### src/rtl/uart_rx_param_if.sv
// Receive-side output bundle of uart_rx_param: frame strobe, received word,
// error flags and busy indication.
interface uart_rx_param_if #(
  parameter int DATA_BITS = 8
);
  logic                 o_rx_valid;
  logic [DATA_BITS-1:0] o_rx_data;
  logic                 o_parity_err;
  logic                 o_frame_err;
  logic                 o_break;
  logic                 o_busy;

  modport master (
    output o_rx_valid, o_rx_data, o_parity_err, o_frame_err, o_break, o_busy
  );

  modport slave (
    input o_rx_valid, o_rx_data, o_parity_err, o_frame_err, o_break, o_busy
  );
endinterface

### src/rtl/uart_rx_param.sv
// Parametrised UART receiver: input synchroniser, 3-sample majority voting per bit,
// optional parity, 1 or 2 stop bits, parity/framing/break reporting.
module uart_rx_param #(
  parameter int CLKS_PER_BIT = 868,
  parameter int DATA_BITS    = 8,
  parameter int PARITY_MODE  = 0,
  parameter int STOP_BITS    = 1,
  parameter int SYNC_STAGES  = 2
) (
  input  logic            i_clk,
  input  logic            i_rst,
  input  logic            i_rx_serial,
  uart_rx_param_if.master rx_if
);
  localparam int CW   = $clog2(CLKS_PER_BIT);
  localparam int HALF = CLKS_PER_BIT / 2;
  localparam logic [CW-1:0] SMP0_C = CW'(HALF - 1);
  localparam logic [CW-1:0] SMP1_C = CW'(HALF);
  localparam logic [CW-1:0] SMP2_C = CW'(HALF + 1);
  localparam logic [CW-1:0] LAST_C = CW'(CLKS_PER_BIT - 1);

  typedef enum logic [2:0] {
    S_IDLE      = 3'd0,
    S_START     = 3'd1,
    S_DATA      = 3'd2,
    S_PARITY    = 3'd3,
    S_STOP      = 3'd4,
    S_WAIT_HIGH = 3'd5
  } state_t;

  state_t               state_r, state_s;
  logic [SYNC_STAGES-1:0] sync_r;
  logic                 rx_s;
  logic [CW-1:0]        cnt_r;
  logic [3:0]           bit_cnt_r;
  logic                 s0_r, s1_r;
  logic                 maj_s, decide_s, par_exp_s, last_data_s, last_stop_s, done_s;
  logic [DATA_BITS-1:0] shift_r;
  logic                 perr_pend_r, ferr_pend_r, zero_pend_r;
  logic                 valid_r, perr_r, ferr_r, brk_r, busy_r;
  logic [DATA_BITS-1:0] data_r;

  assign rx_s        = sync_r[SYNC_STAGES-1];
  assign decide_s    = (cnt_r == SMP2_C);
  assign maj_s       = (s0_r & s1_r) | (s0_r & rx_s) | (s1_r & rx_s);
  assign par_exp_s   = (PARITY_MODE == 1) ? ~^shift_r : ^shift_r;
  assign last_data_s = (bit_cnt_r == 4'(DATA_BITS - 1));
  assign last_stop_s = (bit_cnt_r == 4'(STOP_BITS - 1));

  assign rx_if.o_rx_valid   = valid_r;
  assign rx_if.o_rx_data    = data_r;
  assign rx_if.o_parity_err = perr_r;
  assign rx_if.o_frame_err  = ferr_r;
  assign rx_if.o_break      = brk_r;
  assign rx_if.o_busy       = busy_r;

  // State register.
  always_ff @(posedge i_clk) begin
    if (i_rst) begin
      state_r <= S_IDLE;
    end else begin
      state_r <= state_s;
    end
  end

  // Next-state decode; done_s marks the final stop-bit decision of a frame.
  always_comb begin
    state_s = state_r;
    done_s  = 1'b0;
    case (state_r)
      S_IDLE: begin
        if (!rx_s) state_s = S_START;
        else       state_s = S_IDLE;
      end
      S_START: begin
        if (decide_s && maj_s) state_s = S_IDLE;
        else if (decide_s)     state_s = S_DATA;
        else                   state_s = S_START;
      end
      S_DATA: begin
        if (decide_s && last_data_s) state_s = (PARITY_MODE != 0) ? S_PARITY : S_STOP;
        else                         state_s = S_DATA;
      end
      S_PARITY: begin
        if (decide_s) state_s = S_STOP;
        else          state_s = S_PARITY;
      end
      S_STOP: begin
        if (decide_s && last_stop_s) begin
          done_s  = 1'b1;
          // A low stop bit must see the line return high before the next start.
          state_s = (ferr_pend_r || !maj_s) ? S_WAIT_HIGH : S_IDLE;
        end else begin
          state_s = S_STOP;
        end
      end
      S_WAIT_HIGH: begin
        if (rx_s) state_s = S_IDLE;
        else      state_s = S_WAIT_HIGH;
      end
      default: state_s = S_IDLE;
    endcase
  end

  // Datapath: synchroniser, bit-period counter, vote samples, shift register, flags, outputs.
  always_ff @(posedge i_clk) begin
    if (i_rst) begin
      sync_r      <= '1;
      cnt_r       <= '0;
      bit_cnt_r   <= 4'd0;
      s0_r        <= 1'b1;
      s1_r        <= 1'b1;
      shift_r     <= '0;
      perr_pend_r <= 1'b0;
      ferr_pend_r <= 1'b0;
      zero_pend_r <= 1'b1;
      valid_r     <= 1'b0;
      data_r      <= '0;
      perr_r      <= 1'b0;
      ferr_r      <= 1'b0;
      brk_r       <= 1'b0;
      busy_r      <= 1'b0;
    end else begin
      sync_r  <= {sync_r[SYNC_STAGES-2:0], i_rx_serial};
      valid_r <= done_s;
      busy_r  <= (state_s != S_IDLE);
      // Counter starts at the start edge and wraps on bit boundaries from then on.
      if (state_r == S_IDLE || cnt_r == LAST_C) cnt_r <= '0;
      else                                      cnt_r <= cnt_r + CW'(1);
      if (cnt_r == SMP0_C) s0_r <= rx_s;
      if (cnt_r == SMP1_C) s1_r <= rx_s;
      case (state_r)
        S_IDLE: begin
          bit_cnt_r   <= 4'd0;
          perr_pend_r <= 1'b0;
          ferr_pend_r <= 1'b0;
          zero_pend_r <= 1'b1;
        end
        S_DATA: if (decide_s) begin
          shift_r     <= {maj_s, shift_r[DATA_BITS-1:1]};
          zero_pend_r <= zero_pend_r & ~maj_s;
          bit_cnt_r   <= last_data_s ? 4'd0 : bit_cnt_r + 4'd1;
        end
        S_PARITY: if (decide_s) begin
          perr_pend_r <= (maj_s != par_exp_s);
          zero_pend_r <= zero_pend_r & ~maj_s;
        end
        S_STOP: if (decide_s) begin
          ferr_pend_r <= ferr_pend_r | ~maj_s;
          zero_pend_r <= zero_pend_r & ~maj_s;
          bit_cnt_r   <= bit_cnt_r + 4'd1;
        end
        default: ;
      endcase
      if (done_s) begin
        data_r <= shift_r;
        perr_r <= perr_pend_r;
        ferr_r <= ferr_pend_r | ~maj_s;
        brk_r  <= zero_pend_r & ~maj_s;
      end
    end
  end
endmodule

### src/flat_wrapper.sv
// flat-port wrapper written by rule: the top's interface ports become plain ports
module uart_rx_param_flat 
#(
  parameter int CLKS_PER_BIT = 868,
  parameter int DATA_BITS    = 8,
  parameter int PARITY_MODE  = 0,
  parameter int STOP_BITS    = 1,
  parameter int SYNC_STAGES  = 2
)
  (i_clk, i_rst, i_rx_serial, rx_if_o_rx_valid, rx_if_o_rx_data, rx_if_o_parity_err, rx_if_o_frame_err, rx_if_o_break, rx_if_o_busy);
  uart_rx_param_if #(.DATA_BITS(DATA_BITS)) rx_if_i ();
  input  logic i_clk;
  input  logic i_rst;
  input  logic i_rx_serial;
  output wire logic [$bits(rx_if_i.o_rx_valid)-1:0] rx_if_o_rx_valid;
  output wire logic [$bits(rx_if_i.o_rx_data)-1:0] rx_if_o_rx_data;
  output wire logic [$bits(rx_if_i.o_parity_err)-1:0] rx_if_o_parity_err;
  output wire logic [$bits(rx_if_i.o_frame_err)-1:0] rx_if_o_frame_err;
  output wire logic [$bits(rx_if_i.o_break)-1:0] rx_if_o_break;
  output wire logic [$bits(rx_if_i.o_busy)-1:0] rx_if_o_busy;
  assign rx_if_o_rx_valid = rx_if_i.o_rx_valid;
  assign rx_if_o_rx_data = rx_if_i.o_rx_data;
  assign rx_if_o_parity_err = rx_if_i.o_parity_err;
  assign rx_if_o_frame_err = rx_if_i.o_frame_err;
  assign rx_if_o_break = rx_if_i.o_break;
  assign rx_if_o_busy = rx_if_i.o_busy;
  uart_rx_param #(.CLKS_PER_BIT(CLKS_PER_BIT), .DATA_BITS(DATA_BITS), .PARITY_MODE(PARITY_MODE), .STOP_BITS(STOP_BITS), .SYNC_STAGES(SYNC_STAGES)) u_core (.i_clk(i_clk), .i_rst(i_rst), .i_rx_serial(i_rx_serial), .rx_if(rx_if_i));
endmodule
### config.mk
export PLATFORM = ihp-sg13g2
export DESIGN_NAME = uart_rx_param_flat
export DESIGN_NICKNAME = d
export VERILOG_FILES = /design/src/rtl/uart_rx_param_if.sv /design/src/rtl/uart_rx_param.sv /design/src/flat_wrapper.sv
export SDC_FILE = /design/constraint.sdc
export NUM_CORES = 1
export LEC_CHECK = 0
export BUFFER_PORTS_ARGS = -buffer_cell sg13g2_buf_4
export CAP_MARGIN = 20
export CORE_ASPECT_RATIO = 0.5
export CORE_MARGIN = 24
export CORE_UTILIZATION = 35
export CTS_CLUSTER_DIAMETER = 50
export DETAILED_ROUTE_END_ITERATION = 10
export PLACE_DENSITY = 0.49
export SYNTH_ARGS = -nofsm -noshare
export SYNTH_HDL_FRONTEND = slang
export SYNTH_SLANG_ARGS = --single-unit
### constraint.sdc
create_clock -name i_clk -period 2.3 [get_ports i_clk]
set_input_delay 0 -clock i_clk [delete_from_list [all_inputs] [get_ports i_clk]]
set_output_delay 0 -clock i_clk [all_outputs]
set_load 0.1 [all_outputs]
==> out/results.env, run 1 <==
SYNTH_SEQ_AREA_SHARE_PCT=51.40
AREA_DELTA_SYNTH_FINAL_PCT=17.72
POWER_LEAKAGE_nW=441.1
WORST_SETUP_PATH_START_KIND='flop'
WORST-SETUP-PATH-TYPE='flop to flop'
CLKSINKCOUNT=45
DRT.ANTENNA.VIOLATING_NETS=0
SLEW_VIOL_FINAL=0
ROUTE.METAL4.WL_MICRONS=105
CP-END-KIND='flop'
DP_HPWL_MICRONS=5636
ARRIVAL_PS=1710
VIA_COUNT=1866
P_PER_AREA_nW_PER_UM2=318.1
FIN_HOLD_WS_PS=284.5
FIN_TNS_SETUP_PS=0
HOLD_VIOL=0
NUMBER_OF_DISTINCT_LIBRARY_CELLS_AFTER_SYNTHESIS=34
VIA_PER_INST=5.620
WORST_SLEW_PIN_SLEW_PS=405.5
OUTCOME='completed'
FANOUT_VIOLATIONS=0
CTS_SETUP_BUFFERS=0
CTS_INSERTED_BUFFERS=9
ANTENNA_FOUND_INITIAL=0
LAYOUT_WORST_PATH_CYCLE_SHARE_PCT=72.19
CTS_ROOT_BUF='sg13g2_buf_8'
SYNTH_AREA_PER_CELL_SQ_UM=16.69
CP.REQUIRED_PS=2350
GLOBAL_ROUTE_WIRE_LENGTH_BEFORE_REPAIR_MICRONS=11920
CHIPWIDTH_MICRONS=204.6
SYNTH-WARNING-COUNT=1
ROUTED-WL-METAL3_MICRONS=3550
SKEW_PAIR_LATE_INSERTION_DELAY_PS=170
FMAX_MHz=602.3
TIMING.REG2REG.WORST_PATH_DEPTH=6
IR_DROP_mV=4.165
GLOBALROUTETOTALUTIL_PCT=4.072
LAYOUT-DRIVE-GT1-SHARE_PCT=11.75
FILLER_CELL_COUNT=741
DRTITER0DRC=50
IO_PINS=16
OVERFLOW=0
HTREE_NUM_LEVELS=3
MIN_DELAY_WORST_ENDPOINT='u_core.sync_r[1]'
POSTSYNTHCELLCOUNT=257
DR.PASS1.ITERS=4
IO_BUFFER_COUNT=15
RSZ0062_AT_GRT='no'
HOLD_DEPTH=1
FINALCLOCKSKEW_PS=2.820
ROUTE.FINAL.WIRE_LENGTH_MICRONS=7177
PLACE_CONGESTION=0.4634
WORST_R2R_ENDPOINT='u_core.shift_r[5]'
GRT_MAX_DEGREE=9
CORE_SQ_UM=11830
SYN-CELL-AREA_SQ_UM=4289
HOLD_PATH_STARTPOINT='u_core.sync_r[0]'
FIN_CRIT_PS=1660
FLOORPLAN.INITIALDENSITY_PCT=36.26
TRITONCTS='built'
HOLD_CLASS='flop to flop'
MOST_USED_FLIP_FLOP_CELL_AFTER_SYNTHESIS='sg13g2_dfrbpq_1'
NETS=334
CLOCKBUFFERDEPTH=2
MAXSLEWHEADROOM_PCT=83.83
ROUTEDWLPERCELL_MICRONS=21.62
MAX-CAP-VIOLATIONS=0
FIRST_GLOBAL_VIAS=2010
MAXUSEDROUTINGLAYER='Metal4'
DIEHEIGHT_MICRONS=126.3
TAP-CELL-COUNT=0
DETAIL_ROUTE.DRC_VIOLATIONS=0
ROWS=20
POST_CTS_RESIZED=0
DIEAREA_SQ_UM=25830
CRITICAL_PATH_PEAK_FANOUT=8
TIMING.REG2REG.SETUP_SLACK_PS=640
SYNTH-SEQ-CELLS=45
FINAL_ANTENNA_DIODE_COUNT=0
DETAIL_ROUTE.WIRELENGTH.METAL2_MICRONS=3522
STARTPOINT_OF_THE_LOWEST_SLACK_REGISTER_TO_REGISTER_PATH='u_core.cnt_r[7]'
PATH_CLK_SLEW_PS=30
SETUP_VIOL=0
## metrics by stage
| stage | cell area, sq um | utilization, % | cells | worst slack (ps) | power [W] |
|---|---|---|---|---|---|
| final | 5049 | 42.68 | 332 | 639.6 | 0.001606 |
| after global routing | 5049 | 42.68 | 332 | 440.0 | 0.001668 |
| after CTS | 5033 | 42.55 | 331 | 618.7 | 0.001622 |
| after detailed placement | 4788 | 40.48 | 318 | 626.4 | 0.001126 |
| after global placement | 4788 | 40.48 | 318 | 731.1 | 0.001127 |
| after floorplan | 4609 | - | 301 | 1139 | 0.001110 |
## kinds of logic after synthesis
family	Yosys count	share of synthesized area (%)
AND/OR/NAND/NOR	130	28.05
flip-flops	45	51.40
AO/OA/AOI/OAI	43	9.939
buffers and inverters	20	4.272
XOR/XNOR	17	5.753
multiplexers	1	0.4230
other	1	0.1692
## critical path: stages, from the launching register on
cell and delay [ps]:
sg13g2_dfrbpq_1 220, sg13g2_and3_1 160, sg13g2_nand4_1 370, sg13g2_nor4_2 350, sg13g2_buf_1 250, sg13g2_nand2b_1 130, sg13g2_a21oi_2 60
## state kept, by name (all words and copies together) (netlist names), 2 cells and up
signal / flops
u_core.cnt_r: 10
u_core.rx_if.o_rx_data: 8
u_core.shift_r: 8
u_core.bit_cnt_r: 4
u_core.state_r: 3
u_core.sync_r: 2
## final cells by class
type	count	area, sq um	area share, %
Sequential cell	45	2205	43.66
Multi-Input combinational cell	191	1894	37.51
Timing Repair Buffer	31	352.0	6.971
Tie cell	45	326.6	6.468
Clock buffer	9	212.3	4.204
Inverter	8	43.55	0.8624
Clock inverter	3	16.33	0.3234
## worst max path at each step
| stage | depth (start not counted) | startpoint | slack [ps] | endpoint |
|---|---|---|---|---|
| 3_3_place_gp | 6 | u_core.cnt_r[7] | 730 | u_core.shift_r[5] |
| 4_1_cts | 6 | u_core.cnt_r[7] | 620 | u_core.shift_r[5] |
| 6_report | 6 | u_core.cnt_r[7] | 640 | u_core.shift_r[5] |
| 5_1_grt | 6 | u_core.cnt_r[7] | 440 | u_core.shift_r[2] |
| 3_5_place_dp | 6 | u_core.cnt_r[7] | 630 | u_core.shift_r[5] |
| 2_1_floorplan | 6 | u_core.cnt_r[7] | 1140 | u_core.shift_r[6] |
## cells in the mapped netlist, drive strengths merged (5+ instances only)
cell type,n,area [sq um]
a21oi,26,246.8
and2,7,63.50
and4,5,72.58
buf,12,139.7
dfrbpq,45,2204
inv,8,43.55
nand2,39,315.7
nand2b,14,127.0
nand3,10,90.72
nand4,8,87.09
nor2,24,181.4
nor3,5,45.36
nor4,6,87.09
o21ai,10,90.72
or2,5,45.36
xnor2,9,130.6
xor2,8,116.1
## cells in the final DEF (no fill, tap or decap), types with 7 or more instances in the layout
cell type,netlist,layout
sg13g2_and2_1,7,7
sg13g2_a21oi_1,24,24
sg13g2_nand3_1,10,10
sg13g2_xor2_1,8,8
sg13g2_tiehi,1,45
sg13g2_nand2b_1,14,14
sg13g2_buf_4,2,15
sg13g2_buf_1,5,14
sg13g2_xnor2_1,9,9
sg13g2_buf_8,2,9
sg13g2_o21ai_1,10,10
sg13g2_nor2_1,22,22
sg13g2_nand4_1,8,8
sg13g2_nand2_1,30,30
sg13g2_inv_1,8,11
sg13g2_nand2_2,9,9
sg13g2_dfrbpq_1,45,45
## where the power goes
group          switching [W]  internal (W)
Clock               0.000195      0.000291
Sequential        0.00000543       0.00106
Combinational      0.0000401     0.0000172
## routing by layer
layer   up-vias  track usage, %
Metal5        -               0
Metal4        0               0
Metal3       22           7.490
Metal2      832           8.940
Metal1     1012               -
## repair_timing
item,CTS,global route
endpoints found under the hold margin,2,1
hold buffers,1,1
endpoints found under the setup margin,0,0
Note: power is estimated with default switching activity, not from simulation.
==> run 2: changes to the inputs <==
- clock period: 2.3 -> 1.6 ns (I/O delays scaled with it)
==> run 2 against run 1 <==
  * Global-route usage decreased by 0.095 points
  * Flip-flop and latch count unchanged
  * Power increased by 44%
  * Via count decreased by 2.1%
==> out/results.env, run 2 (synthesis gave the netlist of run 1 again) <==
P_PER_AREA_nW_PER_UM2=458.1  # +44%
POSTPLACECELLAREA_SQ_UM=4814  # +0.53%
TOTALPOWERFINAL_W=0.002317  # +44%
SLACK_OF_THE_CRITICAL_PATH_PS=159.5  # -480.2 ps
CTS_INSERTED_BUFFERS=9  # unchanged
ROWS=20  # unchanged
CRIT_BUF_INV=2  # +1
FMAX_MHz=694.2  # +15%
MOSTFREQUENTLAYOUTCELLS='sg13g2_dfrbpq_1 (45), sg13g2_tiehi (45), sg13g2_nand2_1 (30)'
ROUTEDWLPERCELL_MICRONS=21.73  # +0.52%
AREA_DELTA_SYNTH_FINAL_PCT=17.94
HOLD_CLASS='primary input to flop'
LARGEST_REGISTER_FFS=10  # unchanged
CLKSINKCOUNT=45  # unchanged
TRITONCTS='built'
CLOCKBUFFERDEPTH=2  # unchanged
PLACE_WORST_SETUP_SLACK_PS=205.5  # -420.9 ps
CRIT_PATH_MAX_DELAY_CELL_TYPE='sg13g2_dfrbpq_1'
IO_PINS=16  # unchanged
MAXSLEWHEADROOM_PCT=85.59  # +1.8 points
DIEHEIGHT_MICRONS=126.3  # unchanged
RSZ0062_AT_GRT='no'
CP-END-KIND='flop'
DIEAREA_SQ_UM=25830  # unchanged
MAX-CAP-VIOLATIONS=0  # unchanged
WORST_SETUP_PATH_START_KIND='flop'
CTS_ROOT_BUF='sg13g2_buf_8'
PLACE_CONGESTION=0.4654  # +0.43%
PATH_COMMON_CELL='sg13g2_buf_1'
PATH_CLK_SLEW_PS=30  # about the same
IO_BUFFER_COUNT=15  # unchanged
VIA_PER_INST=5.467  # -2.7%
FIN_CRIT_PS=1441  # -219.8 ps
OVERFLOW=0  # unchanged
IR_DROP_mV=5.023  # +21%
DR.PASS1.ITERS=4  # unchanged
ANTENNA_FOUND_INITIAL=0  # unchanged
POWER_LEAKAGE_nW=440.0  # -0.25%
HOLD_VIOL=0  # unchanged
GLOBALROUTETOTALUTIL_PCT=3.977  # -0.095 points
GRT_MAX_DEGREE=9  # unchanged
TAP-CELL-COUNT=0  # unchanged
DRTITER0DRC=65  # +30%
HTREE_NUM_LEVELS=3  # unchanged
FIRST_GLOBAL_VIAS=1899  # -5.5%
OUTCOME='completed'
MOST_FLOPS_REGISTER='u_core.cnt_r'
LAYOUT-DRIVE-GT1-SHARE_PCT=12.28  # +0.53 points
SKEW_PAIR_LATE_INSERTION_DELAY_PS=170  # about the same
FINAL_DESIGN_AREA_NO_FILL_SQ_UM=5059  # +0.18%
ARRIVAL_PS=1470  # -240 ps
WORST-SETUP-PATH-TYPE='flop to flop'
VIA_COUNT=1826  # -2.1%
FIN_TNS_SETUP_PS=0  # unchanged
DP_HPWL_MICRONS=5613  # -0.41%
GLOBAL_ROUTE_WIRE_LENGTH_BEFORE_REPAIR_MICRONS=11790  # -1.1%
FINAL_ANTENNA_DIODE_COUNT=0  # unchanged
SLEW_VIOL_FINAL=0  # unchanged
NETS=336  # +0.60%
DETAIL_ROUTE.DRC_VIOLATIONS=0  # unchanged
PATH_DELAY_FAMILY='simple AND/OR/NAND/NOR gates'
CP.REQUIRED_PS=1630  # -720 ps
CRITICAL_PATH_PEAK_FANOUT=6  # -2
CPPEAKSTAGEDELAY_PS=230  # -140 ps
FANOUT_VIOLATIONS=0  # unchanged
CP_CELL_SEQUENCE='and3_1 > nand4_1 > buf_1 > buf_1 > nor4_2 > nand2b_1 > a221oi_1'
WORST_SLEW_PIN_SLEW_PS=361.2  # -44.31 ps
LAYOUT_WORST_PATH_CYCLE_SHARE_PCT=90.03  # +18 points
FLOORPLAN.INITIALDENSITY_PCT=36.26  # unchanged
ROUTE.FINAL.WIRE_LENGTH_MICRONS=7258  # +1.1%
DRT.ANTENNA.VIOLATING_NETS=0  # unchanged
SETUP_VIOL=0  # unchanged
FINALCLOCKSKEW_PS=3.799  # +0.9796 ps
FINAL_UTIL_PCT=42.76  # +0.077 points
CHIPWIDTH_MICRONS=204.6  # unchanged
CORE_SQ_UM=11830  # unchanged
-- run 2: cell count changes in the layout (fill, tap and decap cells not counted), sizes merged --
cell | previous run | this run
buf | 38 | 41
dlygate4sd3 | 2 | 1
-- run 2: layout make-up --
type	count	area [sq um]
Fill cell	748	6771
Multi-Input combinational cell	191	1894
Inverter	8	43.55
Tie cell	45	326.6
Clock inverter	3	16.33
Sequential cell	45	2205
Clock buffer	9	212.3
Timing Repair Buffer	33	361.1
-- run 2: path summary, 6_finish.rpt --
path                    start                   to  slack [ps]  depth (start not counted)
max           u_core.cnt_r[7]  u_core.bit_cnt_r[2]         160                          7
min               i_rx_serial     u_core.sync_r[0]          10                          2
min reg2reg  u_core.sync_r[0]     u_core.sync_r[1]         280                          1
max reg2reg   u_core.cnt_r[7]  u_core.bit_cnt_r[2]         160                          7
-- run 2: power breakdown --
group | switching, W | internal (W)
clock | 0.000289 | 0.000419
sequential | 0.00000690 | 0.00152
combinational | 0.0000588 | 0.0000242
total | 0.000354 | 0.00196
-- run 2: timing repair --
action,CTS,global route
endpoints found under the hold margin,2,0
setup buffers,0,0
hold buffers,1,0
gates resized for setup,0,0
-- run 2: per-layer routing --
layer	wire [microns]	track usage [%]	vias up
Metal1	-	-	1024
Metal2	3798	9.010	794
Metal4	28	0	0
Metal3	3431	7.105	8
Metal5	0	0	-
-- run 2: stage by stage --
step / cells / hold slack (ps)
detailed placement: 321 / 157.1
global route: 334 / 14.35
finish: 334 / 12.13
floorplan: 301 / 105.2
CTS: 334 / 5.446
global placement: 321 / 158.4
==> run 3: changes to the inputs <==
- CORE_MARGIN: 24 -> 25
==> run 3 against run 2 <==
  * Largest cell class unchanged
  * Via count increased by 2.9%
  * First-iteration DRC count increased by 7.7%
  * Die area increased by 2.6%
  * Largest power group unchanged
  * Hold slack improved by 100 ps
  * Critical path type unchanged
  * Utilization increased by 0.24 points
==> out/results.env, run 3 (synthesis gave the netlist of run 1 again) <==
LAYOUT-DRIVE-GT1-SHARE_PCT=11.90  # -0.37 points
RSZ0062_AT_GRT='no'
HOLD_PATH_STARTPOINT='i_rst'
OVERFLOW=0  # unchanged
SLEW_VIOL_FINAL=0  # unchanged
DP_HPWL_MICRONS=5659  # +0.83%
IO_PINS=16  # unchanged
CP-STARTPOINT='u_core.cnt_r[5]'
CRITICAL_PATH_PEAK_FANOUT=8  # +2
HOLD_CLASS='primary input to flop'
FINAL_ANTENNA_DIODE_COUNT=0  # unchanged
GRT_MAX_DEGREE=9  # unchanged
NON_FILLER_CELLS_IN_THE_FINISHED_LAYOUT=336  # +0.60%
ANTENNA_FOUND_INITIAL=0  # unchanged
DIEAREA_SQ_UM=26500  # +2.6%
LARGEST_REGISTER_FFS=10  # unchanged
PWR-SHARE-SEQ_PCT=65.7  # -0.2 points
DETAIL_ROUTE.DRC_VIOLATIONS=0  # unchanged
FIN_CRIT_PS=1422  # -18.30 ps
CLKSINKCOUNT=45  # unchanged
ROUTE.FINAL.WIRE_LENGTH_MICRONS=7384  # +1.7%
CLKPWRFRAC_PCT=30.8  # +0.3 points
CRIT_PATH_MAX_DELAY_CELL_TYPE='sg13g2_nor4_2'
POWER_FRAC_COMB_PCT=3.4  # -0.2 points
WORST_SLEW_PIN_SLEW_PS=372.1  # +10.92 ps
AREA_DELTA_SYNTH_FINAL_PCT=18.23
STARTPOINT_OF_THE_LOWEST_SLACK_REGISTER_TO_REGISTER_PATH='u_core.cnt_r[5]'
CPPEAKSTAGEDELAY_PS=320  # +90 ps
DR.PASS1.ITERS=4  # unchanged
NETSW_W=0.0003606  # +1.8%
TRITONCTS='built'
CP-END-KIND='flop'
MAXSLEWHEADROOM_PCT=85.16  # -0.44 points
MOST_FLOPS_REGISTER='u_core.cnt_r'
HTREE_NUM_LEVELS=3  # unchanged
NUMBER_OF_PLACED_INSTANCES_TAPS_INCLUDED=323  # +0.62%
MOSTFREQUENTLAYOUTCELLS='sg13g2_dfrbpq_1 (45), sg13g2_tiehi (45), sg13g2_nand2_1 (30)'
CTS_INSERTED_BUFFERS=9  # unchanged
LAYOUT_WORST_PATH_CYCLE_SHARE_PCT=88.89  # -1.1 points
FMAX_MHz=703.1  # +1.3%
GLOBALROUTETOTALUTIL_PCT=4.052  # +0.074 points
FLOORPLAN.INITIALDENSITY_PCT=36.37  # +0.11 points
OUTCOME='completed'
PLACE_WORST_SETUP_SLACK_PS=179.3  # -26.28 ps
FANOUT_VIOLATIONS=0  # unchanged
VIA_PER_INST=5.592  # +2.3%
SETUP_VIOL=0  # unchanged
IR_DROP_mV=5.654  # +13%
MAX-CAP-VIOLATIONS=0  # unchanged
INTERNAL-POWER_W=0.001962  # about the same
WORST_SETUP_PATH_START_KIND='flop'
DRTITER0DRC=70  # +7.7%
NETS=338  # +0.60%
CP.REQUIRED_PS=1650  # +20 ps
GLOBAL_ROUTE_WIRE_LENGTH_BEFORE_REPAIR_MICRONS=11990  # +1.7%
IO_BUFFER_COUNT=15  # unchanged
FINALCLOCKSKEW_PS=5.988  # +2.189 ps
CLOCKBUFFERDEPTH=2  # unchanged
DRT.ANTENNA.VIOLATING_NETS=0  # unchanged
PATH_CLK_SLEW_PS=30  # about the same
MULTI_INPUT_AREA_SQ_UM=1894  # unchanged
VIA_COUNT=1879  # +2.9%
CORE_SQ_UM=11790  # -0.31%
FIRST_GLOBAL_VIAS=1914  # +0.79%
SLACK_OF_THE_CRITICAL_PATH_PS=177.8  # +18.30 ps
ROWS=20  # unchanged
SKEW_PAIR_LATE_INSERTION_DELAY_PS=180  # about the same
ARRIVAL_PS=1480  # about the same
HOLD_VIOL=0  # unchanged
POST_CTS_RESIZED=0  # unchanged
POWER_LEAKAGE_nW=431.4  # -1.9%
SEQ_AREA_SQ_UM=2205  # unchanged
TAP-CELL-COUNT=0  # unchanged
POWER.SWITCHING_FRACTION_PCT=15.52  # +0.23 points
PLACE_CONGESTION=0.4613  # -0.88%
CTS_SETUP_BUFFERS=0  # unchanged
CTS_ROOT_BUF='sg13g2_buf_8'
FINAL_UTIL_PCT=43.00  # +0.24 points
FIN_TNS_SETUP_PS=0  # unchanged
FIN_HOLD_WS_PS=113.1  # +101.0 ps
P_PER_AREA_nW_PER_UM2=458.0  # about the same
CP_CELL_SEQUENCE='and3_1 > nand4_1 > nor4_2 > buf_1 > nand2b_1 > a21oi_2'
DIEHEIGHT_MICRONS=128.3  # +1.6%
WORST-SETUP-PATH-TYPE='flop to flop'
ROUTEDWLPERCELL_MICRONS=21.98  # +1.1%
CHIPWIDTH_MICRONS=206.6  # +0.98%
FILLER_CELL_COUNT=764  # +2.1%
==> run 3: cell types whose count changed in the layout (fill, tap and decap cells not counted), sizes merged <==
cell | before | now
buf | 41 | 43
==> run 3: critical path: cells and delay by family (launching register included) <==
family / cells / cell delay (ps)
flip-flops: 1 / 220
AO/OA/AOI/OAI: 1 / 60
AND/OR/NAND/NOR: 4 / 770
buffers and inverters: 1 / 250
==> run 3: final timing paths <==
| kind | cells after the start | slack (ps) | endpoint |
|---|---|---|---|
| max reg2reg | 6 | 180 | u_core.shift_r[6] |
| min reg2reg | 1 | 280 | u_core.sync_r[1] |
| max | 6 | 180 | u_core.shift_r[6] |
| min | 4 | 110 | u_core.perr_pend_r |
==> run 3: layout make-up <==
| cell class | instances | share of cell area [%] |
|---|---|---|
| clock buffers | 9 | 4.186 |
| inverters | 8 | 0.8587 |
| multi-input cells | 191 | 37.35 |
| clock inverters | 3 | 0.3220 |
| tie cells | 45 | 6.440 |
| repair buffers | 35 | 7.370 |
| flip-flops and latches | 45 | 43.47 |
==> run 3: routing by layer <==
layer   track usage [%]  wire length [microns]  vias to the layer above
Metal1                -                      -                     1023
Metal5                0                      0                        -
Metal2            9.611                   3891                      837
Metal4                0                     86                        0
Metal3            6.915                   3406                       19
==> run 3: repair_timing <==
item | in CTS | in global routing
endpoints found under the hold margin | 1 | 0
endpoints found under the setup margin | 0 | 1
hold buffers | 1 | 0
==> run 3: stage by stage <==
stage / instance area (sq um) / total power, W
3_5_place_dp: 4826 / 0.001618
6_report: 5071 / 0.002323
3_3_place_gp: 4826 / 0.001618
2_1_floorplan: 4609 / 0.001596
5_1_grt: 5071 / 0.002400
4_1_cts: 5071 / 0.002345
==> run 3: power groups by stage <==
stage               registers, W  clock network, W   logic, W
finish                   0.00153          0.000716  0.0000798
global route             0.00153          0.000785  0.0000889
CTS                      0.00153          0.000739  0.0000793
detailed placement       0.00154                 0  0.0000774
global placement         0.00154                 0  0.0000776
floorplan                0.00155                 0  0.0000480
